$ cat config.mk
export PLATFORM = ihp-sg13g2
export DESIGN_NAME = countdown_ctrl
export DESIGN_NICKNAME = d
export VERILOG_FILES = /design/src/rtl/countdown_ctrl_pkg.sv /design/src/rtl/countdown_ctrl_tick_gen.sv /design/src/rtl/countdown_ctrl.sv
export SDC_FILE = /design/constraint.sdc
export NUM_CORES = 1
export LEC_CHECK = 0
export ABC_AREA = 1
export BUFFER_PORTS_ARGS = -buffer_cell sg13g2_buf_1
export CAP_MARGIN = 25
export CORE_MARGIN = 20
export CORE_UTILIZATION = 40
export DETAILED_ROUTE_END_ITERATION = 8
export PLACE_DENSITY_LB_ADDON = 0.12
export SLEW_MARGIN = 0
export SYNTH_ARGS = -nofsm -noshare
export SYNTH_HDL_FRONTEND = slang
export SYNTH_SLANG_ARGS = --single-unit
$ cat constraint.sdc
create_clock -name clock_25 -period 2.75 [get_ports clock_25]
set_clock_uncertainty 0.1 [all_clocks]
set_input_delay 0.4125 -clock clock_25 [delete_from_list [all_inputs] [get_ports clock_25]]
set_output_delay 0.4125 -clock clock_25 [all_outputs]
set_load 0.005 [all_outputs]
$ cat src/rtl/countdown_ctrl_pkg.sv
// Shared definitions for the MM:SS countdown sequencer.
//   state_t   : FSM state encoding (Idle=0, Run=1, Pause=2, Done=3)
//   MaxMin    : largest loadable minute value
//   MaxSec    : largest loadable second value
//   sat_min   : clamp a raw minute preset to MaxMin
//   sat_sec   : clamp a raw second preset to MaxSec
//   dec_mmss  : one-second decrement of an MM:SS pair, sticking at 00:00
package countdown_ctrl_pkg;

    typedef enum logic [1:0] {
        StIdle  = 2'd0,
        StRun   = 2'd1,
        StPause = 2'd2,
        StDone  = 2'd3
    } state_t;

    localparam int unsigned MaxMin = 99;
    localparam int unsigned MaxSec = 59;

    function automatic logic [6:0] sat_min(input logic [6:0] m);
        return (m > 7'(MaxMin)) ? 7'(MaxMin) : m;
    endfunction

    function automatic logic [5:0] sat_sec(input logic [5:0] s);
        return (s > 6'(MaxSec)) ? 6'(MaxSec) : s;
    endfunction

    // Result is {min, sec}. Borrowing from minutes reloads seconds with 59.
    function automatic logic [12:0] dec_mmss(input logic [6:0] m, input logic [5:0] s);
        logic [12:0] r;
        if (s != 6'd0) begin
            r = {m, s - 6'd1};
        end else if (m != 7'd0) begin
            r = {m - 7'd1, 6'(MaxSec)};
        end else begin
            r = {m, s};
        end
        return r;
    endfunction

endpackage

$ cat src/rtl/countdown_ctrl_tick_gen.sv
// Enable-gated prescaler producing a one-cycle strobe every TICK_DIV enabled cycles.
// Ports:
//   clock_25 in  system clock
//   reset    in  asynchronous active-low reset
//   en       in  count enable; the count holds while low
//   clr      in  synchronous clear, overrides en
//   tick     out high in the enabled cycle whose count is TICK_DIV-1
module countdown_ctrl_tick_gen #(
    parameter int unsigned TICK_DIV = 25_000_000,
    parameter int unsigned CNT_W    = 25
) (
    input  logic clock_25,
    input  logic reset,
    input  logic en,
    input  logic clr,
    output logic tick
);

    localparam logic [CNT_W-1:0] LastCnt = CNT_W'(TICK_DIV - 1);

    logic [CNT_W-1:0] cnt_q;

    always_ff @(posedge clock_25 or negedge reset) begin
        if (!reset) begin
            cnt_q <= '0;
        end else if (clr) begin
            cnt_q <= '0;
        end else if (en) begin
            if (cnt_q == LastCnt) begin
                cnt_q <= '0;
            end else begin
                cnt_q <= cnt_q + CNT_W'(1);
            end
        end
    end

    // Depends only on registered state, so the strobe is glitch-free downstream.
    assign tick = en && (cnt_q == LastCnt);

endmodule

$ cat src/rtl/countdown_ctrl.sv
// Sequencer for the MM:SS countdown timer, single 25 MHz clock domain.
// Loads a saturated preset, counts it down once per prescaler tick under
// start/pause/clear control, then raises done and a time-limited alarm.
// Ports:
//   clock_25 in   system clock
//   reset    in   asynchronous active-low reset
//   start    in   pulse: start from Idle/Done, resume from Pause
//   pause    in   pulse: freeze countdown (Run only)
//   clear    in   pulse: abort to Idle (highest priority)
//   load_min in 7 preset minutes (>99 saturates)
//   load_sec in 6 preset seconds (>59 saturates)
//   min_out  out 7 remaining minutes
//   sec_out  out 6 remaining seconds
//   running  out  high in Run
//   paused   out  high in Pause
//   done     out  high in Done
//   alarm    out  high for ALARM_LEN ticks after entering Done
//   tick     out  prescaler strobe, only visible in Run
module countdown_ctrl #(
    parameter int unsigned TICK_DIV  = 25_000_000,
    parameter int unsigned CNT_W     = 25,
    parameter int unsigned ALARM_LEN = 3
) (
    input  logic       clock_25,
    input  logic       reset,
    input  logic       start,
    input  logic       pause,
    input  logic       clear,
    input  logic [6:0] load_min,
    input  logic [5:0] load_sec,
    output logic [6:0] min_out,
    output logic [5:0] sec_out,
    output logic       running,
    output logic       paused,
    output logic       done,
    output logic       alarm,
    output logic       tick
);

    import countdown_ctrl_pkg::*;

    localparam int unsigned AlarmW = (ALARM_LEN > 1) ? $clog2(ALARM_LEN) : 1;
    localparam logic [AlarmW-1:0] AlarmLast = AlarmW'(ALARM_LEN - 1);

    state_t            state_q;
    logic [6:0]        min_q;
    logic [5:0]        sec_q;
    logic              alarm_q;
    logic [AlarmW-1:0] alarm_cnt_q;

    logic        presc_en;
    logic        presc_clr;
    logic        presc_tick;
    logic        load_req;
    logic        preset_zero;
    logic        at_last_sec;
    logic [6:0]  preset_min;
    logic [5:0]  preset_sec;
    logic [12:0] dec_val;

    assign preset_min  = sat_min(load_min);
    assign preset_sec  = sat_sec(load_sec);
    assign preset_zero = (preset_min == 7'd0) && (preset_sec == 6'd0);
    assign at_last_sec = (min_q == 7'd0) && (sec_q == 6'd1);
    assign dec_val     = dec_mmss(min_q, sec_q);

    // A fresh load happens on start from Idle or Done; resume from Pause keeps the phase.
    assign load_req  = start && !clear && ((state_q == StIdle) || (state_q == StDone));

    // The prescaler also runs in Done so the alarm can be timed in whole seconds.
    assign presc_en  = (state_q == StRun) || (state_q == StDone);
    assign presc_clr = clear || load_req;

    countdown_ctrl_tick_gen #(
        .TICK_DIV (TICK_DIV),
        .CNT_W    (CNT_W)
    ) u_tick_gen (
        .clock_25 (clock_25),
        .reset    (reset),
        .en       (presc_en),
        .clr      (presc_clr),
        .tick     (presc_tick)
    );

    always_ff @(posedge clock_25 or negedge reset) begin
        if (!reset) begin
            state_q     <= StIdle;
            min_q       <= '0;
            sec_q       <= '0;
            alarm_q     <= 1'b0;
            alarm_cnt_q <= '0;
        end else if (clear) begin
            state_q     <= StIdle;
            min_q       <= '0;
            sec_q       <= '0;
            alarm_q     <= 1'b0;
            alarm_cnt_q <= '0;
        end else begin
            case (state_q)
                StIdle, StDone: begin
                    if (start) begin
                        min_q       <= preset_min;
                        sec_q       <= preset_sec;
                        alarm_cnt_q <= '0;
                        if (preset_zero) begin
                            state_q <= StDone;
                            alarm_q <= 1'b1;
                        end else begin
                            state_q <= StRun;
                            alarm_q <= 1'b0;
                        end
                    end else if ((state_q == StDone) && alarm_q && presc_tick) begin
                        if (alarm_cnt_q == AlarmLast) begin
                            alarm_q     <= 1'b0;
                            alarm_cnt_q <= '0;
                        end else begin
                            alarm_cnt_q <= alarm_cnt_q + AlarmW'(1);
                        end
                    end
                end
                StRun: begin
                    // A tick coinciding with pause still takes its step; pause then applies.
                    if (presc_tick) begin
                        if (at_last_sec) begin
                            state_q     <= StDone;
                            min_q       <= '0;
                            sec_q       <= '0;
                            alarm_q     <= 1'b1;
                            alarm_cnt_q <= '0;
                        end else begin
                            {min_q, sec_q} <= dec_val;
                            if (pause) begin
                                state_q <= StPause;
                            end
                        end
                    end else if (pause) begin
                        state_q <= StPause;
                    end
                end
                StPause: begin
                    if (start) begin
                        state_q <= StRun;
                    end
                end
                default: begin
                    state_q <= StIdle;
                end
            endcase
        end
    end

    assign min_out = min_q;
    assign sec_out = sec_q;
    assign running = (state_q == StRun);
    assign paused  = (state_q == StPause);
    assign done    = (state_q == StDone);
    assign alarm   = alarm_q;
    assign tick    = presc_tick && (state_q == StRun);

endmodule

==> metrics.md, run 1 <==
| Metric | Value |
|---|---|
| Final worst path period share | 0.643 |
| Post-DP HPWL | slightly above 7000 um |
| Initial drt markers | 110 |
| Max-slew violation count | 0 |
| Via/cell ratio | 5.69 |
| Worst Hold Margin | about 0.19 ns |
| Mapped Avg Cell Area | between 10 and 15 um2 |
| Leak | about 400 nW |
| Die Wd | ~150 um |
| Number of global-route vias before repair | roughly 2,500 |
| Placed cell count | ~400 |
| Post-Syn Nets | about 380 |
| Well Taps | 0 |
| Yosys top cell by area | dfrbpq_1 |
| Final WL | 8800 um |
| GRT Overall Usage | 0.0581 |
| Finished Layout Cells | between 400 and 500 |
| Measured slew at the worst slew-check pin | around 0.40 ns |
| Fill count | ~750 |
| Mapped Cells | about 360 |
| H-tree depth | 3 |
| Slew margin rel. | 0.840 |
| Longest Clk Path Bufs | 2 |
| GRT overflow | 0 |
| Maximum VDD drop | just over 9 mV |
| Worst setup EP type | output pin |
| First-pass GRT wire length | between 10,000 and 15,000 um |
| # IOs | 36 |
| Port bufs | 35 |
| TritonRoute pass-1 iters | 4 |
| Post-route antenna net violation count | 0 |
| Crit start category | flop |
| WP data arrival | ~1.3 ns |
| Die boundary height | 149 um |
| Post-CTS sizing | 0 |
| Reg2reg setup slack | about 1.1 ns |
| Register area share after synthesis | 0.444 |
| DP Worst Slack | roughly 1.0 ns |
| RSZ-0062 raised after global routing | false |
| MaxCap Viol Count | 0 |
| Cts hold-fix bufs | 0 |
| Starting Density | 0.413 |
| Yosys reg bits | 43 |
| Kind of critical path | flop to output pin |
| Via count | ~2,400 |
| Share of cells above drive strength 1 | 0.0671 |
| Synth cell types | 27 |
| Largest net degree at the start of global routing | 9 |
| Core Footprint | around 0.011 mm2 |
| Layout overhead on the synthesized area | 9.07% |
| Sink Count | 43 |
| Main area contributors after synthesis | dfrbpq_1 (44%), nand2_1 (11%), nor2_1 (7.4%) |
| Fmax | between 500 and 600 MHz |
| Setup TNS | 0 ns |
| Synth Warn # | 1 |
| Pins over their fanout limit | 0 |
| Site Rows | 28 |
| CTS tree | built |
| DRC viols | 0 |
| Worst-path maximum fanout | 5 |
| Count leader, synth | nand2_1 |
| Die area | between 0.02 and 0.025 mm2 |
| Clk slew on worst S/H paths | 0.04 ns |
| Cell Area, Synth | roughly 0.0047 mm2 |
| Power consumption | around 1.4 mW |
| Nets | roughly 430 |
| GP Congestion | around 0.5 |
| Worst-Skew Late Latency | between 0.2 and 0.25 ns |
| Routed wire per std cell | around 21 um |
| Final setup viols | 0 |
| Top_reg_cell synth | dfrbpq_1 |
| Setup repair bufs after CTS | 0 |
| CP required | ~2.2 ns |
| Root Driver | buf_4 |
| Outcome | finished, final reports clean |
| N_diodes | 0 |
| Cts bufs inserted | 9 |
| Top post-synthesis cells by count | nand2_1 (71), inv_1 (48), nor2_1 (48) |
| Worst hold path class | flop to flop |
| Post-route setup slack | roughly 0.98 ns |
| Synth top area share | 0.444 |
| Antenna violations before repair | 0 |
| Final Hold Vio Count | 0 |
| Power Dens Cells | between 200 and 300 mW/mm2 |
| Final min period | around 1.8 ns |
registers in the layout, indices dropped and copies added, names as in the netlist:
| signal | cells |
|---|---|
| u_tick_gen.cnt_q | 25 |
| min_out | 7 |
| sec_out | 6 |
| alarm_cnt_q | 2 |
| state_q | 2 |
| alarm | 1 |
layout make-up:
class | instances | area (um2) | share of cell area
Clock buffer | 9 | 131 | 0.0253
Clock inverter | 5 | 27.2 | 0.00527
Inverter | 52 | 301 | 0.0583
Multi-Input combinational cell | 263 | 2280 | 0.441
Sequential cell | 43 | 2110 | 0.408
Timing Repair Buffer | 45 | 327 | 0.0632
cells by family (layout without fill, tap and decap cells):
logic type	after synthesis	in the layout	share of synthesized area
XOR/XNOR	4	4	0.0123
AND/OR/NAND/NOR	204	204	0.359
AO/OA/AOI/OAI	55	55	0.109
flip-flops	43	43	0.444
buffers and inverters	55	111	0.0750
critical path: stages (launching register included):
cell and delay (ns):
dfrbpq_1 0.22, nand2_1 0.09, nor2_2 0.12, nand3_1 0.15, nor2_1 0.15, nand2_1 0.11
nor2_1 0.10, buf_1 0.10
cells in the final DEF, fill, tap and decap left out:
cell type | synthesis | final
a21o_1 | 2 | 2
a21oi_1 | 17 | 17
a221oi_1 | 2 | 2
a22oi_1 | 1 | 1
and2_1 | 4 | 4
and4_1 | 1 | 1
buf_1 | 1 | 45
buf_4 | 0 | 9
dfrbpq_1 | 43 | 43
inv_1 | 48 | 53
inv_2 | 3 | 3
inv_8 | 1 | 1
nand2_1 | 71 | 71
nand2_2 | 4 | 4
nand2b_1 | 4 | 4
nand3_1 | 15 | 15
nand4_1 | 3 | 3
nor2_1 | 48 | 48
nor2_2 | 7 | 7
nor2b_1 | 11 | 11
nor2b_2 | 2 | 2
nor3_1 | 28 | 28
nor3_2 | 1 | 1
nor4_1 | 4 | 4
nor4_2 | 1 | 1
o21ai_1 | 33 | 33
xnor2_1 | 4 | 4
final timing paths:
check	start	end	cells after the start
min	u_tick_gen.cnt_q[14]	u_tick_gen.cnt_q[14]	2
min in group asynchronous	reset	alarm_cnt_q[0]	1
max	u_tick_gen.cnt_q[20]	tick	7
max reg2reg	u_tick_gen.cnt_q[20]	sec_out[4]	9
min reg2reg	u_tick_gen.cnt_q[14]	u_tick_gen.cnt_q[14]	2
max in group asynchronous	reset	u_tick_gen.cnt_q[10]	3
metrics by stage:
| step | utilization | instance area, um2 |
|---|---|---|
| final | 0.450 | 5170 |
| after global routing | 0.450 | 5170 |
| after CTS | 0.450 | 5170 |
| after detailed placement | 0.436 | 5010 |
| after global placement | 0.436 | 5010 |
| after floorplan | - | 4740 |
metal layers:
metal   global-route usage  up-vias  routed length, um
Metal5                   0        -                  0
Metal1                   -     1313                  -
Metal4                   0        0                 60
Metal3              0.0886       20               3760
Metal2               0.151     1038               4980
power breakdown:
part           internal [mW]  switching [mW]
sequential             0.908          0.0305
clock                  0.126           0.147
combinational         0.0812           0.144
total                   1.12           0.322
Power figures use the tool's default switching activity.
==> run 2, diff against run 1 <==
==> constraint.sdc (replaced) <==
create_clock -name clock_25 -period 1.5 [get_ports clock_25]
set_clock_uncertainty 0.1 [all_clocks]
set_input_delay 0.225 -clock clock_25 [delete_from_list [all_inputs] [get_ports clock_25]]
set_output_delay 0.225 -clock clock_25 [all_outputs]
set_load 0.005 [all_outputs]
==> run 2 against run 1 <==
Effect of this change:
- global-route usage up 0.22 points
- critical path type unchanged
- power grew 86%
- routed wire length is 7.3% higher
- critical endpoint unchanged
- sequential power up 83%
- core utilization up 2.8 points
- sequential share of layout area down 2.1 points
- die area unchanged
- clock power increased by 85%
- worst hold slack lost 0.035 ns
- combinational power is 100% higher
- cell area grew 6.2%
- register-to-register slack worse by 1.0 ns
==> metrics.md, run 2 (same netlist as run 1, synthesis figures left out) <==
| Metric | Value |
|---|---|
| Outcome | finished, final reports clean |
| Measured slew at the worst slew-check pin | 0.269 ns (-0.133 ns) |
| Root Driver | buf_4 |
| WP data arrival | 1.13 ns (-0.13 ns) |
| Largest net degree at the start of global routing | 9 (unchanged) |
| Maximum VDD drop | 7.97 mV (-14%) |
| Layout overhead on the synthesized area | 15.8% |
| First-pass GRT wire length | 15,000 um (+2.9%) |
| Worst hold path class | primary input to flop |
| CP peak stage delay | 0.19 ns (-0.03 ns) |
| Slew margin rel. | 0.893 (+0.0529) |
| Well Taps | 0 (unchanged) |
| Metal3 wire length | 3970 um (+5.5%) |
| Multi-input logic area | 0.00236 mm2 (+3.5%) |
| H-tree depth | 3 (unchanged) |
| Core Footprint | 0.0115 mm2 (unchanged) |
| Leading cell types in the layout, fill and taps excluded | buf_1 (68), nand2_1 (61), inv_1 (49) |
| CP required | 1.17 ns (-1.07 ns) |
| Via count | 2,522 (+6.4%) |
| TritonRoute pass-1 iters | 4 (unchanged) |
| Via/cell ratio | 5.67 (-0.32%) |
| GRT overflow | 0 (unchanged) |
| RSZ-0062 raised after global routing | true |
| Fmax | 689 MHz |
| Worst Hold Margin | 0.156 ns (-0.0350 ns) |
| Share of cells above drive strength 1 | 0.144 (+0.0767) |
| Die Wd | 149 um (unchanged) |
| N_diodes | 0 (unchanged) |
| Die boundary height | 149 um (unchanged) |
| Worst-Skew Late Latency | 0.23 ns (about the same) |
| Post-route cell area | 0.00549 mm2 (+6.2%) |
| Die area | 0.0222 mm2 (unchanged) |
| Site Rows | 28 (unchanged) |
| Final min period | ~1.5 ns |
| Cts hold-fix bufs | 0 (unchanged) |
| Number of global-route vias before repair | 2,590 (+5.0%) |
| Post-DP HPWL | 7480 um (+5.7%) |
| Crit start category | flop |
| Register area | 0.00212 mm2 (+0.78%) |
| Final Hold Vio Count | 0 (unchanged) |
| Commonest non-fill, non-tap cell in the layout | buf_1 |
| Final worst path period share | 0.968 |
| GP Congestion | 0.505 (-0.14%) |
| CP Cell Sequence | inv_2, nand2_2, nor2_2, nand3_1, nor2_2, nand2_2, buf_2, nor2_2, buf_2 |
| Crit path top cell by count | nor2_2 |
| Final WL | 9450 um (+7.3%) |
| Post-route antenna net violation count | 0 (unchanged) |
| Starting Density | 0.413 (unchanged) |
| Clk slew on worst S/H paths | 0.05 ns (about the same) |
| Port bufs | 35 (unchanged) |
| Initial drt markers | 113 (+2.7%) |
| Metal4 routed WL | 229 um (+280%) |
| Placed Instance Area | 0.00515 mm2 (+2.9%) |
| Worst path slowest cell | dfrbpq_2 |
| Max reg flops | 25 (unchanged) |
| Cts bufs inserted | 9 (unchanged) |
| Leak | 384 nW (-4.8%) |
| DRC viols | 0 (unchanged) |
| Kind of critical path | flop to output pin |
| Worst setup EP type | output pin |
| # IOs | 36 (unchanged) |
| Fill count | 751 (+0.54%) |
| DRT Metal2 WL | 5250 um (+5.4%) |
| Antenna violations before repair | 0 (unchanged) |
| GRT Overall Usage | 0.0603 (+0.00220) |
| Sink Count | 43 (unchanged) |
| CTS tree | built |
| MaxCap Viol Count | 0 (unchanged) |
| Longest Clk Path Bufs | 2 (unchanged) |
| Worst-path maximum fanout | 2 (-3) |
| Power Dens Cells | 487 mW/mm2 (+75%) |
| Power consumption | 2.68 mW (+86%) |
| Final setup viols | 0 (unchanged) |
| Nets | 460 (+6.5%) |
| Max-slew violation count | 0 (unchanged) |
| Largest Register | u_tick_gen.cnt_q |
| Routed wire per std cell | 21.2 um (+0.54%) |
| Pins over their fanout limit | 0 (unchanged) |
==> run 2: cell count changes in the layout (fill, tap and decap cells not counted), moves of 5 or more <==
cell	previous run	this run
buf_1	45	68
buf_2	0	5
dfrbpq_1	43	34
dfrbpq_2	0	9
nand2_1	71	61
nand2_2	4	14
==> run 2: path summary, 6_finish.rpt <==
path                            slack, ns                    to            startpoint  cells after the start
max in group asynchronous            0.79  u_tick_gen.cnt_q[12]                 reset                      2
worst min register to register       0.20  u_tick_gen.cnt_q[14]  u_tick_gen.cnt_q[14]                      2
min in group asynchronous            0.21            min_out[4]                 reset                      1
worst min-delay path                 0.16            min_out[3]           load_min[3]                      5
worst max-delay path                 0.05                  tick  u_tick_gen.cnt_q[10]                      9
worst max register to register       0.09        alarm_cnt_q[0]  u_tick_gen.cnt_q[10]                     13
==> run 2: final cells by class <==
| class | instances | area share |
|---|---|---|
| Timing Repair Buffer | 73 | 0.0982 |
| Multi-Input combinational cell | 263 | 0.429 |
| Clock inverter | 5 | 0.00496 |
| Clock buffer | 9 | 0.0238 |
| Inverter | 52 | 0.0569 |
| Sequential cell | 43 | 0.387 |
==> run 2: worst max-delay path: cells and delay by family, from the launching register on <==
| family | cells | cell delay (ns) |
|---|---|---|
| buffers and inverters | 3 | 0.20 |
| flip-flops | 1 | 0.19 |
| AND/OR/NAND/NOR | 6 | 0.51 |
==> run 2: layer usage <==
metal   global-route usage  vias to the layer above  share of wire
Metal5                   0                        -              0
Metal1                   -                     1371              -
Metal3              0.0942                       38           0.42
Metal2               0.154                     1113           0.56
Metal4                   0                        0          0.024
==> run 2: stage by stage <==
stage | setup WS [ns] | TNS (ns) | std cells | utilization
after floorplan | 0.197 | 0 | 361 | -
after global placement | 0.0274 | 0 | 422 | 0.449
final | 0.0479 | 0 | 445 | 0.478
after global routing | -0.0636 | -0.230 | 445 | 0.478
after detailed placement | 0.0515 | 0 | 422 | 0.449
after CTS | 0.00733 | 0 | 438 | 0.467
==> run 2: timing repair <==
action,in CTS,in global routing
endpoints found under the setup margin,1,27
pin swaps,2,7
resized for setup,10,24
setup buffers,2,8
==> run 2: where the power goes <==
part / internal (mW) / switching (mW)
combinational: 0.173 / 0.275
clock: 0.231 / 0.274
sequential: 1.67 / 0.0553
==> run 3, diff against run 2 <==
--- a/config.mk
+++ b/config.mk
@@ -5,7 +5,7 @@
 export SDC_FILE = /design/constraint.sdc
 export NUM_CORES = 1
 export LEC_CHECK = 0
-export ABC_AREA = 1
+export ABC_AREA = 0
 export BUFFER_PORTS_ARGS = -buffer_cell sg13g2_buf_1
 export CAP_MARGIN = 25
 export CORE_MARGIN = 20
==> run 3 against run 2 <==
Effect of this change:
- the flow now finishes with violations (setup timing)
- combinational power shrank 18%
- die area up 2.8%
- critical path depth down 3
- flip-flop and latch count unchanged
- maximum frequency is 4.9% lower
==> metrics.md, run 3 <==
| Metric | Value |
|---|---|
| Outcome | finished with violations |
| Failing checks | setup timing |
| Slew margin rel. | 0.905 (+0.0122) |
| Antenna violations before repair | 0 (unchanged) |
| Leak | 381 nW (-0.67%) |
| Core Util, Final | 0.506 (+0.0282) |
| Register area | 0.00211 mm2 (-0.60%) |
| GP Congestion | 0.483 (-4.4%) |
| Worst-path maximum fanout | 3 (+1) |
| Register area share after synthesis | 0.428 (-0.0167) |
| GRT Overall Usage | 0.0671 (+0.00683) |
| Port bufs | 35 (unchanged) |
| Starting Density | 0.421 (+0.00866) |
| Leading cell types in the layout, fill and taps excluded | buf_1 (97), o21ai_1 (41), dfrbpq_1 (41) |
| Worst setup startpoint | u_tick_gen.cnt_q[6] |
| Final min period | 1.53 ns (+0.0751 ns) |
| Count leader, synth | dfrbpq_1 |
| Share of cells above drive strength 1 | 0.100 (-0.0438) |
| Cts hold-fix bufs | 0 (unchanged) |
| Commonest non-fill, non-tap cell in the layout | buf_1 |
| H-tree depth | 3 (unchanged) |
| Post-route setup slack | -0.0272 ns (-0.0751 ns) |
| Synth top area share | 0.428 (-0.0167) |
| Pins over their fanout limit | 0 (unchanged) |
| # IOs | 36 (unchanged) |
| Well Taps | 0 (unchanged) |
| Final WL | 10,800 um (+14%) |
| Fill count | 723 (-3.7%) |
| Main area contributors after synthesis | dfrbpq_1 (43%), o21ai_1 (7.6%), nor2_1 (4.9%) |
| Final worst path period share | 1.02 (+0.0501) |
| Crit start category | flop |
| Root Driver | buf_4 |
| Mapped Avg Cell Area | 14.7 um2 (+12%) |
| Multi-input logic area | 0.00264 mm2 (+12%) |
| Cell Area, Synth | 0.00492 mm2 (+3.9%) |
| Power Dens Cells | 427 mW/mm2 (-12%) |
| Cts bufs inserted | 9 (unchanged) |
| Kind of critical path | flop to output pin |
| Initial drt markers | 131 (+16%) |
| WP data arrival | 1.20 ns (+0.07 ns) |
| Sink Count | 43 (unchanged) |
| RR Startpoint | u_tick_gen.cnt_q[2] |
| Post-Syn Nets | 353 (-6.9%) |
| Worst min-delay path startpoint | load_min[3] |
| Site Rows | 28 (unchanged) |
| Max reg flops | 25 (unchanged) |
| Worst hold path class | primary input to flop |
| Synth cell types | 31 (+15%) |
| Clk slew on worst S/H paths | 0.05 ns (about the same) |
| Nets | 465 (+1.1%) |
| R2r worst-path depth | 9 (-4) |
| Final Hold Vio Count | 0 (unchanged) |
| Die area | 0.0228 mm2 (+2.8%) |
| Maximum VDD drop | 3.04 mV (-62%) |
| CP required | 1.17 ns (about the same) |
| Critical Path End | tick |
| Top_reg_cell synth | dfrbpq_1 |
| Mapped Cells | 335 (-7.2%) |
| Post-route antenna net violation count | 0 (unchanged) |
| Die boundary height | 151 um (+1.4%) |
| Longest Clk Path Bufs | 2 (unchanged) |
| Largest net degree at the start of global routing | 9 (unchanged) |
| DRC viols | 0 (unchanged) |
| Number of global-route vias before repair | 2,767 (+6.8%) |
| Worst setup EP type | output pin |
| Layout overhead on the synthesized area | 20.1% |
| Fmax | 655 MHz (-4.9%) |
| Die Wd | 151 um (+1.4%) |
| N_diodes | 0 (unchanged) |
| Reg2reg setup slack | 0.05 ns (-0.04 ns) |
| Largest Register | u_tick_gen.cnt_q |
| TritonRoute pass-1 iters | 4 (unchanged) |
| CTS tree | built |
| Yosys reg bits | 43 (unchanged) |
| Worst reg2reg endpoint | u_tick_gen.cnt_q[16] |
| Core Footprint | 0.0117 mm2 (+1.8%) |
| Routed wire per std cell | 23.9 um (+13%) |
| Worst Hold Margin | 0.101 ns (-0.0542 ns) |
| Worst-Skew Late Latency | 0.24 ns (about the same) |
| Via count | 2,811 (+11%) |
| Via/cell ratio | 6.25 (+10%) |
| Max-slew violation count | 0 (unchanged) |
| GRT overflow | 0 (unchanged) |
| Synth Warn # | 1 (unchanged) |
| DP Worst Slack | -0.0501 ns (-0.102 ns) |
| Yosys top cell by area | dfrbpq_1 |
| MaxCap Viol Count | 0 (unchanged) |
| First-pass GRT wire length | 17,100 um (+14%) |
| RSZ-0062 raised after global routing | true |
| Measured slew at the worst slew-check pin | 0.238 ns (-0.0305 ns) |
| Post-DP HPWL | 8430 um (+13%) |
| Final setup viols | 1 (+1) |
| Top post-synthesis cells by count | dfrbpq_1 (43), o21ai_1 (41), nor2_1 (33) |
-- run 3: cell types whose count changed after synthesis, sizes merged, moves of 6 or more --
| cell | before | now |
|---|---|---|
| a21o | 2 | 8 |
| a22oi | 1 | 7 |
| o21ai | 33 | 41 |
| nand3 | 15 | 23 |
| and4 | 1 | 8 |
| inv | 52 | 15 |
| nor2 | 55 | 33 |
| nor3 | 29 | 19 |
| nand4 | 3 | 14 |
| xor2 | 0 | 10 |
| nand2 | 75 | 26 |
| buf | 3 | 15 |
| and2 | 4 | 13 |
-- run 3: how the worst min path moves through the flow --
stage	endpoint	slack, ns	depth (start not counted)
floorplan	alarm_cnt_q[1]	0.18	2
global placement	alarm_cnt_q[1]	0.19	2
detailed placement	alarm_cnt_q[1]	0.19	2
CTS	min_out[3]	0.09	3
global route	min_out[4]	0.1	3
finish	min_out[3]	0.10	3
-- run 3: report_power, final --
| group | internal, mW | switching (mW) | total (mW) |
|---|---|---|---|
| combinational | 0.144 | 0.222 | 0.367 |
| sequential | 1.61 | 0.0244 | 1.64 |
| clock | 0.231 | 0.291 | 0.522 |
-- run 3: kinds of logic after synthesis --
kind of cell | share of synthesized area
simple gates | 0.315
compound gates | 0.158
flops | 0.428
buf+inv | 0.0468
xor+xnor | 0.0413
mux | 0.0111
-- run 3: repair_timing --
item | in CTS | in global routing
setup buffers | 0 | 14
pin swaps | 1 | 20
gates resized for setup | 4 | 19
setup endpoints to repair | 4 | 30
-- run 3: stage by stage --
step,instance area [um2],power [mW],setup TNS (ns),instances
detailed placement,5540,2.01,-0.0926,422
CTS,5730,2.52,-0.0725,436
floorplan,4920,1.86,0,335
global placement,5540,2.01,-0.0476,422
finish,5910,2.53,-0.0272,450
global route,5910,2.63,-0.256,450
-- run 3: cell type report --
type | count | share of cell area
multi-input combinational | 262 | 0.447
clock buffer | 9 | 0.0221
sequential | 43 | 0.357
timing repair buffer | 116 | 0.156
clock inverter | 5 | 0.00460
inverter | 15 | 0.0138
-- run 3: critical path: stages, from the launching register on --
cell and delay (ns):
dfrbpq_1 0.21, nor4_2 0.15, buf_1 0.12, nand3_1 0.11
nor4_2 0.18, and2_1 0.12, buf_2 0.08
-- run 3: layer usage --
layer / GRT usage / vias to the layer above / wire length (um)
Metal5: 0 / - / 0
Metal4: 0 / 0 / 267
Metal3: 0.109 / 61 / 5010
Metal2: 0.166 / 1289 / 5490
Metal1: - / 1461 / -
